## src/rtl/oled_pkg.sv

```systemverilog
// Shared state encoding, init command bytes and command-block boundaries for the OLED sequencer.
package oled_pkg;

  typedef enum logic [3:0] {
    ST_IDLE,
    ST_VDD_ON,
    ST_WAIT_VDD,
    ST_RES_LOW,
    ST_WAIT_RES,
    ST_RES_HIGH,
    ST_WAIT_RES2,
    ST_VBAT_ON,
    ST_WAIT_VBAT,
    ST_DGAP,
    ST_SEND,
    ST_SGAP,
    ST_DONE
  } state_t;

  localparam int NUM_CMDS = 12;

  localparam logic [7:0] CMD_DISPLAY_OFF   = 8'hAE;
  localparam logic [7:0] CMD_CHARGE_PUMP   = 8'h8D;
  localparam logic [7:0] CMD_CP_ENABLE     = 8'h14;
  localparam logic [7:0] CMD_PRECHARGE     = 8'hD9;
  localparam logic [7:0] CMD_PRECHARGE_VAL = 8'hF1;
  localparam logic [7:0] CMD_CONTRAST      = 8'h81;
  localparam logic [7:0] CMD_CONTRAST_VAL  = 8'h0F;
  localparam logic [7:0] CMD_SEG_REMAP     = 8'hA0;
  localparam logic [7:0] CMD_COM_SCAN_DIR  = 8'hC0;
  localparam logic [7:0] CMD_COM_PINS      = 8'hDA;
  localparam logic [7:0] CMD_COM_PINS_VAL  = 8'h00;
  localparam logic [7:0] CMD_DISPLAY_ON    = 8'hAF;

  // Last index of each command block; the sequencer changes phase after these.
  localparam logic [3:0] IDX_BLK0_END = 4'd0;
  localparam logic [3:0] IDX_BLK1_END = 4'd4;
  localparam logic [3:0] IDX_BLK2_END = 4'(NUM_CMDS - 1);

endpackage

```

## src/rtl/oled_init_rom.sv

```systemverilog
// SSD1306 init command ROM: combinational index-to-byte lookup, zero latency, no flow control.
module oled_init_rom
  import oled_pkg::*;
(
  input  logic [3:0] index,
  output logic [7:0] command
);

  always_comb begin
    command = 8'h00;
    case (index)
      4'd0:    command = CMD_DISPLAY_OFF;
      4'd1:    command = CMD_CHARGE_PUMP;
      4'd2:    command = CMD_CP_ENABLE;
      4'd3:    command = CMD_PRECHARGE;
      4'd4:    command = CMD_PRECHARGE_VAL;
      4'd5:    command = CMD_CONTRAST;
      4'd6:    command = CMD_CONTRAST_VAL;
      4'd7:    command = CMD_SEG_REMAP;
      4'd8:    command = CMD_COM_SCAN_DIR;
      4'd9:    command = CMD_COM_PINS;
      4'd10:   command = CMD_COM_PINS_VAL;
      4'd11:   command = CMD_DISPLAY_ON;
      default: command = 8'h00;
    endcase
  end

endmodule

```

## src/rtl/oled_power_sequencer.sv

```systemverilog
// SSD1306 power-up: rails and init bytes in order, each delay/SPI request held until its done pulse,
// then one idle gap cycle; all outputs registered, stray done pulses are ignored.
module oled_power_sequencer
  import oled_pkg::*;
#(
  parameter int VBAT_WAIT_UNITS = 50
) (
  input  logic       clock,
  input  logic       reset,
  input  logic       start,
  output logic       delay_enable,
  input  logic       delay_done,
  output logic [7:0] spi_data,
  output logic       spi_send,
  input  logic       spi_done,
  output logic       oled_dc,
  output logic       oled_res,
  output logic       oled_vdd,
  output logic       oled_vbat,
  output logic       busy,
  output logic       init_done
);

  localparam int UW = $clog2(VBAT_WAIT_UNITS + 1);

  state_t        state;
  state_t        wait_src;
  logic [3:0]    idx;
  logic [UW-1:0] unit_cnt;
  logic [7:0]    rom_byte;

  oled_init_rom u_rom (
    .index   (idx),
    .command (rom_byte)
  );

  assign oled_dc = 1'b0;

  always_ff @(posedge clock) begin
    if (reset) begin
      state        <= ST_IDLE;
      wait_src     <= ST_IDLE;
      idx          <= '0;
      unit_cnt     <= '0;
      delay_enable <= 1'b0;
      spi_send     <= 1'b0;
      spi_data     <= 8'h00;
      oled_res     <= 1'b1;
      oled_vdd     <= 1'b1;
      oled_vbat    <= 1'b1;
      busy         <= 1'b0;
      init_done    <= 1'b0;
    end else begin
      case (state)
        ST_IDLE: begin
          if (start) begin
            busy  <= 1'b1;
            state <= ST_VDD_ON;
          end
        end
        ST_VDD_ON: begin
          oled_vdd     <= 1'b0;
          delay_enable <= 1'b1;
          state        <= ST_WAIT_VDD;
        end
        ST_WAIT_VDD, ST_WAIT_RES, ST_WAIT_RES2, ST_WAIT_VBAT: begin
          if (delay_done) begin
            delay_enable <= 1'b0;
            wait_src     <= state;
            state        <= ST_DGAP;
            if (state == ST_WAIT_VBAT) unit_cnt <= unit_cnt + UW'(1);
          end
        end
        // wait_src remembers which wait just finished so one gap state serves all of them.
        ST_DGAP: begin
          if (wait_src == ST_WAIT_RES) begin
            state <= ST_RES_HIGH;
          end else if (wait_src == ST_WAIT_VBAT && unit_cnt != UW'(VBAT_WAIT_UNITS)) begin
            delay_enable <= 1'b1;
            state        <= ST_WAIT_VBAT;
          end else begin
            spi_send <= 1'b1;
            spi_data <= rom_byte;
            state    <= ST_SEND;
          end
        end
        ST_RES_LOW: begin
          oled_res     <= 1'b0;
          delay_enable <= 1'b1;
          state        <= ST_WAIT_RES;
        end
        ST_RES_HIGH: begin
          oled_res     <= 1'b1;
          delay_enable <= 1'b1;
          state        <= ST_WAIT_RES2;
        end
        ST_VBAT_ON: begin
          oled_vbat    <= 1'b0;
          delay_enable <= 1'b1;
          unit_cnt     <= '0;
          state        <= ST_WAIT_VBAT;
        end
        ST_SEND: begin
          if (spi_done) begin
            spi_send <= 1'b0;
            idx      <= idx + 4'd1;
            state    <= ST_SGAP;
          end
        end
        // idx already points past the byte just sent.
        ST_SGAP: begin
          if (idx == IDX_BLK0_END + 4'd1) begin
            state <= ST_RES_LOW;
          end else if (idx == IDX_BLK1_END + 4'd1) begin
            state <= ST_VBAT_ON;
          end else if (idx == IDX_BLK2_END + 4'd1) begin
            init_done <= 1'b1;
            busy      <= 1'b0;
            state     <= ST_DONE;
          end else begin
            spi_send <= 1'b1;
            spi_data <= rom_byte;
            state    <= ST_SEND;
          end
        end
        ST_DONE: state <= ST_DONE;
        default: state <= ST_IDLE;
      endcase
    end
  end

endmodule

```

## config.mk

```make
export PLATFORM = asap7
export DESIGN_NAME = oled_power_sequencer
export DESIGN_NICKNAME = d
export VERILOG_FILES = /design/src/rtl/oled_pkg.sv /design/src/rtl/oled_init_rom.sv /design/src/rtl/oled_power_sequencer.sv
export SDC_FILE = /design/constraint.sdc
export NUM_CORES = 1
export LEC_CHECK = 0
export BUFFER_PORTS_ARGS = -buffer_cell BUFx2_ASAP7_75t_R
export CAP_MARGIN = 20
export CORE_MARGIN = 1.2
export CORE_UTILIZATION = 50
export CORNER = TC
export CTS_BUF_LIST = BUFx2_ASAP7_75t_R BUFx4_ASAP7_75t_R BUFx8_ASAP7_75t_R
export DETAILED_ROUTE_END_ITERATION = 8
export PLACE_DENSITY = 0.7
export REMOVE_ABC_BUFFERS = 1
export SLEW_MARGIN = 5
export SYNTH_ARGS = -nofsm -noshare
export SYNTH_HDL_FRONTEND = slang
export SYNTH_SLANG_ARGS = --single-unit
```

## constraint.sdc

```tcl
# times in ps, capacitances in fF
create_clock -name clock -period 860 [get_ports clock]
set_input_delay 86 -clock clock [delete_from_list [all_inputs] [get_ports clock]]
set_output_delay 86 -clock clock [all_outputs]
set_load 10 [all_outputs]
```

---- Yosys cells after proc, flatten, opt, wreduce, memory -nomap -nowiden ----
Memory sizes are Yosys's and may differ from the RTL's. A register that Yosys moved wholly into a read port is not among the register bits.
Cells that the tools add are included.
operators by class
  $add $sub $neg .......................... 2
  eq/ne operators ......................... 29
  multiplexer cells ....................... 37
  bitwise logic cells ..................... 2
  reduce and logical (&&, ||, !) cells .... 19
operators by type and width
  operator                                                         count
  8-bit 2-to-1 mux                                                 5
  4-bit case mux with 10 select lines                              1
  4-bit 2-to-1 mux                                                 8
  4-bit == test, second input constant                             7
  4-bit by 3-bit == test with 1-bit output, second input constant  6
  2-bit != test, second input constant                             11
  8-bit case mux with 2 select lines                               1
  1-bit 2-to-1 mux                                                 13
  6-bit 2-to-1 mux                                                 2
  6-bit case mux with 2 select lines                               1
  4-bit by 1-bit == test with 1-bit output, second input constant  2
  4-bit by 2-bit == test with 1-bit output, second input constant  2
  4-bit AND reduction                                              2
  2-bit nonzero test                                               4
  4-bit OR reduction                                               2
  7-bit AND reduction                                              1
  6-bit by 1-bit adder with 6-bit output, second input constant    1
  6-bit != test, second input constant                             1
  1-bit case mux with 3 select lines                               2
  3-bit AND reduction                                              2
  6-bit AND reduction                                              1
  3-bit nonzero test                                               2
  5-bit AND reduction                                              1
  4-bit by 1-bit adder with 4-bit output, second input constant    1
  other kinds (7)                                                  10
storage, ports and cells
  register bits ........................... 33
  bits in read-only memories .............. 128
  bits of input ports ..................... 5
  output and inout bits ................... 16
  memories kept ........................... 1
memories
  memory           words  width  rd ports  clocked after memory_dff  write ports  RTL line             text
  (no name shown)  16     8      1         1                         0            oled_init_rom.sv:11  case (index)

---- Logic depth before layout (Yosys ltp) ----
Gate-level depths: netlist of the first run.
  depth after elaboration ................. 5
  mapped depth ............................ 8
  mapped depth without buffers ............ 6

---- Hierarchy ----
A second synthesis of the first run with hierarchy kept.
second synthesis, totals
  cell total of the unflattened synthesis .. 273
  area total of the unflattened synthesis .. 32.105 um2
modules (own cells, without submodules)
  module                times used  cells an instance  area each (um2)
  oled_power_sequencer  1           242                28.912
  oled_init_rom         1           31                 3.193

---- Worst setup path before layout of the first run ----
No wires, ideal clock.
  kind .................................... register -> register
  start point ............................. register unit_cnt[3]
  end point ............................... register spi_data[5]
  setup time .............................. 20.1 ps
  arrival ................................. 260.6 ps
  data required time ...................... 839.9 ps
  path slack .............................. 579.3 ps
  stages on the path, launching flop included .. 9
  clock period less this slack ............ 280.7 ps
  cells stage by stage .................... DFFHQNx1 > INVx1 > OR4x1 > OA31x2 > AO221x1 > BUFx6f > BUFx12f > NAND2x1 > OA211x2
between the ends
  word-level cells in the longest chain between the ends .. 4
RTL lines
  what                           RTL line                     text
  start: declaration             oled_power_sequencer.sv:29   logic [UW-1:0] unit_cnt;
  start signal: assignment       oled_power_sequencer.sv:71   if (state == ST_WAIT_VBAT) unit_cnt <= unit_cnt + UW'(1);
  6-bit != test                  oled_power_sequencer.sv:78   end else if (wait_src == ST_WAIT_VBAT && unit_cnt != UW'(VBAT_WAIT_UNITS)) begin
  1-bit logical AND              oled_power_sequencer.sv:78
  2-bit != test (no line)        --
  6-bit AND reduction (no line)  --
  end signal: assignment         oled_power_sequencer.sv:83   spi_data <= rom_byte;
  end signal: assignment         oled_power_sequencer.sv:122  spi_data <= rom_byte;
  end: declaration               oled_power_sequencer.sv:13   output logic [7:0] spi_data,
No other way between the ends.
A chain may end at the register's enable or synchronous reset.

---- Worst setup path in the final report of the first run ----
  start point ............................. register state[1]
  end point ............................... register u_rom.command[3] (netlist name)
between the ends
  word-level cells in the longest chain between the ends .. 4
RTL lines
  what                                      RTL line                    text
  start: declaration                        oled_power_sequencer.sv:26  state_t state;
  start signal: assignment                  oled_power_sequencer.sv:41  state <= ST_IDLE;
  start signal: assignment                  oled_power_sequencer.sv:58  state <= ST_VDD_ON;
  start signal: assignment                  oled_power_sequencer.sv:64  state <= ST_WAIT_VDD;
  4-bit == test                             oled_power_sequencer.sv:54  case (state)
  2-bit AND reduction (no line)             --
  4-bit 2-to-1 mux (no line) (2 in series)  --
No other way between the ends.

==> metrics, run 1 <==
maximum capacitance violations=0; number of filler instances in the final layout=around 390; type of element capturing the critical path=register; power dissipated by switching net loads=between 0.08 and 0.09 mW; final worst path period share=between 40 and 50%; filler-free cell count of the finished design=351; I/O pin count=21; Least-Margin Pin Slew=160 ps; average cell area after synthesis=roughly 0.12 um2; Starting Density=51.8%; post-CTS setup repair buffer count=0; count of final max-slew check failures=0; total number of nets in the final design=295; GRT Overall Usage=about 6.4%; power density relative to cell area=about 5700 nW/um2; dominant cells by area after synthesis=DFFHQNx1_ASAP7_75t_R 35%, NAND2x1_ASAP7_75t_R 6.1%, OA211x2_ASAP7_75t_R 6.1%; Seq cells post-synth=41; total number of placement rows=30; element type at the critical path start=register; synthesized area=~34 um2; maximum clock path buffer count=2; leakage=roughly 33 nW; final antenna-violating net count=0; Worst Setup Path Type=register to register; CTS Hold Buffers Added=0; die extent in x=between 10 and 15 um; DRC marker count from the first detailed-route iteration=about 130; largest net degree at the start of global routing=25; wire length on M4=~46 um; number of distinct library cell variants in the gate-level netlist after synthesis=37; GPL Wtd Cong=between 0.5 and 0.6; total power draw=about 0.21 mW; number of levels in the clock H-tree=2; worst setup timing slack at the placement stage=just under 500 ps; count of warnings emitted by yosys=1; async set or reset register ratio after synthesis=0%; Syn Inst Count=284; relative slew slack=between 40% and 50%; post-synth top area cell=DFFHQNx1_ASAP7_75t_R; clock latency of the later-clocked register in the worst-skew pair=about 55 ps; combinational group share of total power=roughly 43%; worst supply voltage drop on vdd=approximately 1.2 mV; Die Span Y=10.7 um; share of power burned in the clock network=between 10 and 15%; count of buffers inserted at the top-level ports=19; Area Growth Syn to Fin=5.38%; sw frac=between 40% and 50%; post-DP HPWL=approximately 400 um; minimum period implied by the final worst setup slack=around 380 ps; Post-Route Setup TNS=0 ps; clock slew seen by the registers of the worst setup and hold paths=between 30 and 40 ps; Placeable Area=about 66 um2; post-detailed-routing wire length=between 500 and 600 um; total setup violations reported at the end of the flow=0; result of the run=completed; number of cells on the worst hold path=1; global-route wire length before repair=between 900 and 1000 um; wire length on M2=between 200 and 250 um; floorplan die area=around 110 um2; M3 layer wire length in the routed design=between 200 and 300 um; # resized after CTS=0; Cells after DPL=approximately 340; diode count=0; first-pass detailed-route iteration total=3; highest routed layer=M5; CTS sink count=41; fraction of layout cells with a size suffix above 1=between 20 and 30%; top-count cell post-synth=DFFHQNx1_ASAP7_75t_R; fraction of post-synthesis cell area in the top cell type by area=a little over a third; CTS buffer count=5; worst setup slack for register-to-register paths=around 480 ps; data arrival time at the worst-slack endpoint=424 ps; Max Clock Freq=around 2600 MHz; Clock Skew=around 5.4 ps; sequential-to-total area share from yosys stat=about a third; type of the tightest min-delay check=register to register; top fanout value on the critical path=20; reg2reg path depth=6; average via count per standard cell=approximately 6.6; min setup slack post-route=between 400 and 500 ps; setup repair after global routing missed its margin=false; number of remaining DRC errors=0; endpoint required time on the critical path=roughly 900 ps; root buffer cell=BUFx2_ASAP7_75t_R; most instantiated flip-flop cell in the synthesis netlist=DFFHQNx1_ASAP7_75t_R; CTS tree=built; number of global-route vias before repair=roughly 2200; internal power=0.123 mW; final global-route overflow total=0; part of the power in registers=43.1%; average detailed-routed wire length per instance=around 1.6 um; leading post-synthesis cells by instance count=41 x DFFHQNx1_ASAP7_75t_R, 40 x INVx1_ASAP7_75t_R, 24 x NAND2x1_ASAP7_75t_R; DR vias=around 2300; final count of hold timing violations=0
critical path: stages (launching register included):
cell and delay (ps):
DFFHQNx1_ASAP7_75t_R 116, INVx1_ASAP7_75t_R 56, AND5x1_ASAP7_75t_R 78, AND2x2_ASAP7_75t_R 47
AND3x1_ASAP7_75t_R 31, AO21x1_ASAP7_75t_R 18, AO21x1_ASAP7_75t_R 19
layer usage:
| metal | track usage, % | vias to the layer above |
|---|---|---|
| M7 | 0 | - |
| M6 | 0 | 0 |
| M5 | 1.94 | 0 |
| M4 | 2.12 | 16 |
| M3 | 12.0 | 89 |
| M2 | 15.0 | 1247 |
| M1 | - | 979 |
placed cells by master (no fill, tap or decap), types with 4 or more instances in the layout:
cell	instances
DFFHQNx1_ASAP7_75t_R	41
OR4x1_ASAP7_75t_R	8
BUFx2_ASAP7_75t_R	25
AND3x1_ASAP7_75t_R	20
NAND2x1_ASAP7_75t_R	24
AO21x1_ASAP7_75t_R	19
AO32x1_ASAP7_75t_R	6
OR3x1_ASAP7_75t_R	15
NOR2x1_ASAP7_75t_R	5
OA21x2_ASAP7_75t_R	10
AND2x2_ASAP7_75t_R	14
OA211x2_ASAP7_75t_R	18
OR2x2_ASAP7_75t_R	4
AND4x1_ASAP7_75t_R	5
OAI21x1_ASAP7_75t_R	5
INVx1_ASAP7_75t_R	40
logic make-up after synthesis:
family	synth area share, %
AO/OA/AOI/OAI	23.0
XOR/XNOR	2.92
adder cells (fa/ha/maj)	0.381
buffers and inverters	11.4
flip-flops	34.7
other	0.127
AND/OR/NAND/NOR	27.5
cell type report:
class                           instances  area, um2  area share (%)
Clock buffer                            7      0.612            1.69
Clock inverter                          1     0.0729           0.201
Inverter                               43       1.95            5.39
Multi-Input combinational cell        179       18.5            51.0
Sequential cell                        41       12.0            33.0
Tap cell                               60       1.75            4.83
Tie cell                                1     0.0437           0.121
Timing Repair Buffer                   19       1.39            3.82
final timing paths:
kind,to,from
min,oled_vdd$_SDFFE_PP1P_,oled_vdd$_SDFFE_PP1P_
min reg2reg,oled_vdd$_SDFFE_PP1P_,oled_vdd$_SDFFE_PP1P_
max reg2reg,u_rom.command[3]$_DFF_P_,state[1]$_SDFFE_PP0P_
max,u_rom.command[3]$_DFF_P_,state[1]$_SDFFE_PP0P_
through the flow:
stage	hold slack, ps	instance area [um2]	util (%)
2_1_floorplan	50.8	32.4	-
3_5_place_dp	53.5	35.6	53.5
6_report	52.3	36.3	54.5
5_1_grt	54.8	36.3	54.5
4_1_cts	52.5	36.3	54.5
3_3_place_gp	53.2	35.6	53.5
power groups by stage:
stage | logic [mW] | registers [mW] | clock network (mW)
4_1_cts | 0.0883 | 0.0890 | 0.0301
6_report | 0.0881 | 0.0891 | 0.0296
2_1_floorplan | 0.0771 | 0.0893 | 0
5_1_grt | 0.0926 | 0.0901 | 0.0316
3_5_place_dp | 0.0880 | 0.0918 | 0
3_3_place_gp | 0.0875 | 0.0915 | 0
state kept, by name (all words and copies together), names as in the netlist:
signal,cells
spi_data,8
u_rom.command,8
unit_cnt,6
idx,4
state,4
wait_src,4
busy,1
delay_enable,1
init_done,1
oled_res,1
oled_vbat,1
oled_vdd,1
spi_send,1
(Power assumes the default switching activity.)
==> run 2, diff against run 1 <==
--- a/config.mk
+++ b/config.mk
@@ -12,7 +12,7 @@
 export CORNER = TC
 export CTS_BUF_LIST = BUFx2_ASAP7_75t_R BUFx4_ASAP7_75t_R BUFx8_ASAP7_75t_R
 export DETAILED_ROUTE_END_ITERATION = 8
-export PLACE_DENSITY = 0.7
+export PLACE_DENSITY = 0.73
 export REMOVE_ABC_BUFFERS = 1
 export SLEW_MARGIN = 5
 export SYNTH_ARGS = -nofsm -noshare
==> constraint.sdc (replaced) <==
# times in ps, capacitances in fF
create_clock -name clock -period 320 [get_ports clock]
set_input_delay 32 -clock clock [delete_from_list [all_inputs] [get_ports clock]]
set_output_delay 32 -clock clock [all_outputs]
set_load 10 [all_outputs]
==> run 2 against run 1 <==
Net effect:
- global-route usage rose by 0.16 points
- core utilization rose by 2.1 points
- non-clock buffer count rose by 15
- via count rose by 5.2%
- clock power rose to 2.8 times the previous value
- clock skew rose by 1.8 ps
- register-to-register slack got worse by 460 ps
- maximum frequency rose by 27%
- largest cell class unchanged
==> metrics, run 2 (synthesis gave the netlist of run 1 again) <==
power dissipated by switching net loads=0.233 mW (+180%); type of the tightest min-delay check=primary input to register; Crit path buffers/inverters=1 (unchanged); Starting Density=51.8% (unchanged); combinational group share of total power=48.3% (+5.7 points); slowest cell delay on critical path=74 ps (-42 ps); Die Span Y=10.7 um (unchanged); final worst path period share=93.8% (+49 points); type of element capturing the critical path=register; Worst Setup Path Type=register to register; floorplan die area=114 um2 (unchanged); DRC marker count from the first detailed-route iteration=123 (-3.1%); GRT Overall Usage=6.54% (+0.16 points); maximum clock path buffer count=2 (unchanged); post-CTS setup repair buffer count=0 (unchanged); Least-Margin Pin Slew=96.6 ps (-63.6 ps); endpoint required time on the critical path=369 ps (-533 ps); number of levels in the clock H-tree=2 (unchanged); fraction of layout cells with a size suffix above 1=32.7% (+3.5 points); multi-input combinational cell area=18.5 um2 (unchanged); Cells after DPL=358 (+4.4%); highest-count cells in the layout ignoring fill and taps=41 x DFFHQNx1_ASAP7_75t_R, 40 x INVx1_ASAP7_75t_R, 24 x NAND2x1_ASAP7_75t_R, 24 x BUFx2_ASAP7_75t_R, 20 x AND3x1_ASAP7_75t_R; average detailed-routed wire length per instance=1.59 um (-2.2%); clock slew seen by the registers of the worst setup and hold paths=40 ps (+3 ps); # resized after CTS=0 (unchanged); worst supply voltage drop on vdd=4.64 mV (+290%); Area Growth Syn to Fin=9.41%; Placeable Area=66.5 um2 (unchanged); Max Clock Freq=3330 MHz (+27%); commonest non-fill, non-tap cell in the layout=DFFHQNx1_ASAP7_75t_R; Layout Utilization=56.6% (+2.1 points); global-route wire length before repair=987 um (+3.4%); leakage=36.1 nW (+8.1%); final global-route overflow total=0 (unchanged); standard cell with the maximum stage delay on the critical path=DFFHQNx1_ASAP7_75t_R; minimum period implied by the final worst setup slack=300 ps (-81.1 ps); worst hold slack across all endpoints=7.31 ps (-45.0 ps); data arrival time at the worst-slack endpoint=349 ps (-74 ps); top fanout value on the critical path=11 (-45%); final antenna-violating net count=0 (unchanged); GPL Wtd Cong=0.540 (+5.4%); post-DP HPWL=405 um (+0.82%); I/O pin count=21 (unchanged); final count of hold timing violations=0 (unchanged); die extent in x=10.7 um (unchanged); sw frac=40.5% (-0.060 points); maximum capacitance violations=0 (unchanged); Worst path most repeated cell=OR4x1_ASAP7_75t_R; cell chain of the critical path=BUFx6f, NAND2x2, OR4x1, AO21x1, OR4x1, XNOR2x1, AND2x4; root buffer cell=BUFx2_ASAP7_75t_R; total number of placement rows=30 (unchanged); number of global-route vias before repair=2213 (-0.18%); part of the power in registers=37.4% (-5.7 points); total setup violations reported at the end of the flow=0 (unchanged); average via count per standard cell=6.70 (+0.92%); setup repair after global routing missed its margin=false; CTS tree=built; storage element area=12.0 um2 (unchanged); element type at the critical path start=register; post-detailed-routing wire length=581 um (+1.9%); relative slew slack=69.8% (+20 points); first-pass detailed-route iteration total=4 (+1); result of the run=completed; share of power burned in the clock network=14.3% (about the same); CTS sink count=41 (unchanged); DR vias=2453 (+5.2%); CTS buffer count=5 (unchanged); total power draw=0.576 mW (+180%); total number of nets in the final design=310 (+5.1%); power density relative to cell area=15300 nW/um2 (+170%); filler-free cell count of the finished design=366 (+4.3%); CTS Hold Buffers Added=0 (unchanged); count of final max-slew check failures=0 (unchanged); number of remaining DRC errors=0 (unchanged); Clock Skew=7.18 ps (+1.79 ps); diode count=0 (unchanged); internal power=0.343 mW (+180%); number of filler instances in the final layout=381 (-1.0%); count of buffers inserted at the top-level ports=19 (unchanged); category of cells accounting for the largest share of critical-path delay=simple AND/OR/NAND/NOR gates; largest net degree at the start of global routing=17 (-32%); clock latency of the later-clocked register in the worst-skew pair=57 ps (+2 ps)
run 2: cell count changes in the layout (fill, tap and decap cells not counted):
cell,delta
BUFx3_ASAP7_75t_R,+14
BUFx2_ASAP7_75t_R,-1
BUFx6f_ASAP7_75t_R,+1
INVx4_ASAP7_75t_R,+1
run 2: through the flow:
step	worst slack, ps	instance area, um2	TNS (ps)
global placement	27.2	36.9	0
global route	8.60	37.6	0
finish	19.9	37.6	0
detailed placement	24.5	36.9	0
CTS	20.4	37.6	0
floorplan	-24.9	32.4	-139
run 2: area by class of cell:
| cell class | count | share of cell area, % |
|---|---|---|
| inverters | 43 | 5.19 |
| flip-flops and latches | 41 | 31.8 |
| repair buffers | 34 | 7.32 |
| tie cells | 1 | 0.116 |
| clock inverters | 2 | 0.426 |
| multi-input cells | 179 | 49.1 |
| clock buffers | 6 | 1.43 |
| well taps | 60 | 4.65 |
run 2: metal layers:
layer / GRT usage (%) / wire length [um]
M7: 0 / 0
M6: 0 / 0
M5: 1.71 / 12
M4: 1.97 / 55
M3: 12.2 / 267
M2: 16.0 / 245
run 2: power by group through the flow:
stage                     sequential (mW)  clock [mW]  combinational, mW
after global placement              0.223           0              0.276
after global routing                0.218      0.0881              0.291
final                               0.215      0.0825              0.278
after detailed placement            0.223           0              0.277
after floorplan                     0.240           0              0.207
after CTS                           0.216      0.0839              0.278
run 2: path summary, 6_finish.rpt:
check	from	endpoint	slack [ps]	cells past startpoint
worst max-delay path	state[2]$_SDFFE_PP0P_	unit_cnt[5]$_SDFFE_PP0P_	20	7
worst min-delay path	start	busy$_SDFFE_PP0P_	7	3
worst max register to register	state[2]$_SDFFE_PP0P_	unit_cnt[5]$_SDFFE_PP0P_	20	7
worst min register to register	oled_vdd$_SDFFE_PP1P_	oled_vdd$_SDFFE_PP1P_	51	1
run 2: worst register-to-register path: cells and delay by family (launching register included):
family	cells	stage delay, ps
flops	1	74
simple gates	4	137
xor+xnor	1	17
compound gates	1	34
buf+inv	1	32
==> run 3, diff against run 2 <==
--- a/config.mk
+++ b/config.mk
@@ -11,10 +11,13 @@
 export CORE_UTILIZATION = 50
 export CORNER = TC
 export CTS_BUF_LIST = BUFx2_ASAP7_75t_R BUFx4_ASAP7_75t_R BUFx8_ASAP7_75t_R
+export CTS_CLUSTER_DIAMETER = 40
 export DETAILED_ROUTE_END_ITERATION = 8
 export PLACE_DENSITY = 0.73
 export REMOVE_ABC_BUFFERS = 1
 export SLEW_MARGIN = 5
 export SYNTH_ARGS = -nofsm -noshare
 export SYNTH_HDL_FRONTEND = slang
+export SYNTH_HIERARCHICAL = 1
+export SYNTH_MINIMUM_KEEP_SIZE = 0
 export SYNTH_SLANG_ARGS = --single-unit
==> constraint.sdc (replaced) <==
# times in ps, capacitances in fF
create_clock -name clock -period 240 [get_ports clock]
set_input_delay 24 -clock clock [delete_from_list [all_inputs] [get_ports clock]]
set_output_delay 24 -clock clock [all_outputs]
set_load 10 [all_outputs]
==> run 3 against run 2 <==
Net effect:
- the run now ends with setup timing unresolved
- first-iteration DRC count shrank 74%
- hold slack gained 3.1 ps
- final cell count grew 9.3%
- total power grew 46%
==> metrics, run 3 <==
async set or reset register ratio after synthesis=0% (unchanged); Seq cells post-synth=33 (-20%); Placeable Area=62.2 um2 (-6.5%); count of warnings emitted by yosys=33 (+32); worst hold slack across all endpoints=10.4 ps (+3.09 ps); clock slew seen by the registers of the worst setup and hold paths=34 ps (-7 ps); violations in the final reports=setup timing; CTS tree=built; maximum clock path buffer count=2 (unchanged); maximum capacitance violations=0 (unchanged); number of levels in the clock H-tree=2 (unchanged); count of final max-slew check failures=0 (unchanged); min setup slack post-route=-4.78 ps (-24.7 ps); first-pass detailed-route iteration total=4 (unchanged); DR vias=2615 (+6.6%); highest-count cells in the layout ignoring fill and taps=50 x BUFx3_ASAP7_75t_R, 42 x INVx1_ASAP7_75t_R, 33 x DFFHQNx1_ASAP7_75t_R; Max Clock Freq=4090 MHz (+23%); top fanout value on the critical path=5 (-6); total number of placement rows=29 (-3.3%); standard cell with the maximum stage delay on the critical path=DFFHQNx1_ASAP7_75t_R; dominant cells by area after synthesis=DFFHQNx1_ASAP7_75t_R 30%, INVx1_ASAP7_75t_R 6.3%, NAND2x1_ASAP7_75t_R 5.4%; commonest non-fill, non-tap cell in the layout=BUFx3_ASAP7_75t_R; cell chain of the critical path=BUFx3, BUFx6f, BUFx6f, XOR2x2, AO32x1, AO21x1, OA211x2; DRC marker count from the first detailed-route iteration=32 (-74%); final count of hold timing violations=0 (unchanged); count of buffers inserted at the top-level ports=19 (unchanged); root buffer cell=BUFx2_ASAP7_75t_R; sequential-to-total area share from yosys stat=30.0% (-4.8 points); endpoint required time on the critical path=294 ps (-75 ps); leakage=43.1 nW (+19%); die extent in x=10.4 um (-2.6%); final global-route overflow total=0 (unchanged); synthesized area=32.1 um2 (-6.7%); power density relative to cell area=20800 nW/um2 (+36%); Starting Density=51.7% (-0.10 points); Least-Margin Pin Slew=87.4 ps (-9.14 ps); number of cells on the worst hold path=3 (unchanged); number of distinct library cell variants in the gate-level netlist after synthesis=40 (+8.1%); most instantiated flip-flop cell in the synthesis netlist=DFFHQNx1_ASAP7_75t_R; I/O pin count=21 (unchanged); minimum period implied by the final worst setup slack=245 ps (-55.3 ps); CTS Hold Buffers Added=0 (unchanged); GPL Wtd Cong=0.564 (+4.3%); post-synth top area cell=DFFHQNx1_ASAP7_75t_R; leading post-synthesis cells by instance count=46 x INVx1_ASAP7_75t_R, 33 x DFFHQNx1_ASAP7_75t_R, 20 x NAND2x1_ASAP7_75t_R; Syn Inst Count=273 (-3.9%); global-route wire length before repair=1030 um (+4.3%); Die Span Y=10.4 um (-2.6%); element type at the critical path start=register; diode count=0 (unchanged); number of filler instances in the final layout=350 (-8.1%); number of global-route vias before repair=2413 (+9.0%); fraction of post-synthesis cell area in the top cell type by area=30.0% (-4.8 points); floorplan die area=108 um2 (-5.2%); post-detailed-routing wire length=658 um (+13%); top-count cell post-synth=INVx1_ASAP7_75t_R; register bank with the most flops=spi_data; CTS sink count=33 (-20%); worst setup timing slack at the placement stage=-4.04 ps (-28.5 ps); number of flip-flops in the largest register=8; reg2reg path depth=7 (unchanged); Worst path most repeated cell=BUFx6f_ASAP7_75t_R; clock latency of the later-clocked register in the worst-skew pair=52 ps (-4 ps); CTS buffer count=5 (unchanged); setup repair after global routing missed its margin=true; type of element capturing the critical path=register; Clock Skew=4.76 ps (-2.42 ps); average detailed-routed wire length per instance=1.65 um (+3.6%); fraction of layout cells with a size suffix above 1=44.2% (+11 points); average via count per standard cell=6.54 (-2.5%); final antenna-violating net count=0 (unchanged); average cell area after synthesis=0.118 um2 (-2.9%); Worst Setup Path Type=register to register; type of the tightest min-delay check=primary input to register; slowest cell delay on critical path=67 ps (-8 ps); total number of nets in the final design=346 (+12%); GRT Overall Usage=7.07% (+0.53 points); data arrival time at the worst-slack endpoint=299 ps (-50 ps); largest registers=spi_data x8, unit_cnt x6; number of remaining DRC errors=0 (unchanged); relative slew slack=72.7% (+2.9 points); largest net degree at the start of global routing=17 (unchanged); result of the run=finished, violations left; Area Growth Syn to Fin=25.6%; post-DP HPWL=471 um (+16%); total setup violations reported at the end of the flow=9 (+9); worst supply voltage drop on vdd=5.75 mV (+24%); final worst path period share=102% (+8.2 points); total power draw=0.838 mW (+46%)
run 3: final cells by class:
cell class,count,area [um2],area share [%]
multi-input cells,170,18.7,46.3
flip-flops and latches,33,9.62,23.9
repair buffers,79,7.22,17.9
inverters,51,2.38,5.90
well taps,58,1.69,4.20
clock buffers,7,0.612,1.52
clock inverters,1,0.0729,0.181
tie cells,1,0.0437,0.108
run 3: path summary, 6_finish.rpt:
check	start	to	slack [ps]
max	state[2]$_SDFFE_PP0P_	state[2]$_SDFFE_PP0P_	-5
min	start	busy$_SDFFE_PP0P_	10
max reg2reg	state[2]$_SDFFE_PP0P_	state[2]$_SDFFE_PP0P_	-5
min reg2reg	init_done$_SDFFE_PP0P_	init_done$_SDFFE_PP0P_	53
run 3: cells by family after synthesis:
family                 synth area share, %
AO/OA/AOI/OAI                         25.1
XOR/XNOR                              2.63
buffers and inverters                 12.6
flip-flops                            30.0
other                                0.136
AND/OR/NAND/NOR                       29.6
run 3: metrics by stage:
stage                     utilization, %  instances  TNS [ps]  area, um2
after floorplan                        -        255     -1031       30.4
after global placement              60.6        378     -1.89       37.7
after detailed placement            60.6        378     -16.3       37.7
after CTS                           62.6        389     -2.91       38.9
after global routing                64.9        400      -110       40.3
final                               64.9        400     -21.2       40.3
run 3: metal layers:
layer | vias to the layer above | share of wire, % | global-route usage, % | wire [um]
M1 | 1074 | - | - | -
M6 | 0 | 0 | 0 | 0
M7 | - | 0 | 0 | 0
M4 | 25 | 5.9 | 1.73 | 39
M5 | 0 | 2.6 | 1.75 | 17
M3 | 115 | 50 | 14.5 | 330
M2 | 1401 | 41 | 16.2 | 270
run 3: where the power goes:
part	switching (mW)	leakage, nW	internal (mW)
Sequential	0.0187	7.28	0.219
Clock	0.0569	0.725	0.0409
Combinational	0.268	35.1	0.235
Total	0.344	43.1	0.495
run 3: timing repair:
| item | in CTS | in global routing |
|---|---|---|
| endpoints found under the hold margin | 0 | 0 |
| pin swaps | 1 | 16 |
| endpoints found under the setup margin | 17 | 20 |
| setup buffers | 3 | 11 |
| gates resized for setup | 7 | 15 |
run 3: worst max-delay path, delay by kind of cell, from the launching register on:
kind / cells / cell delay (ps)
buf+inv: 3 / 66
xor+xnor: 1 / 25
flops: 1 / 67
compound gates: 3 / 88
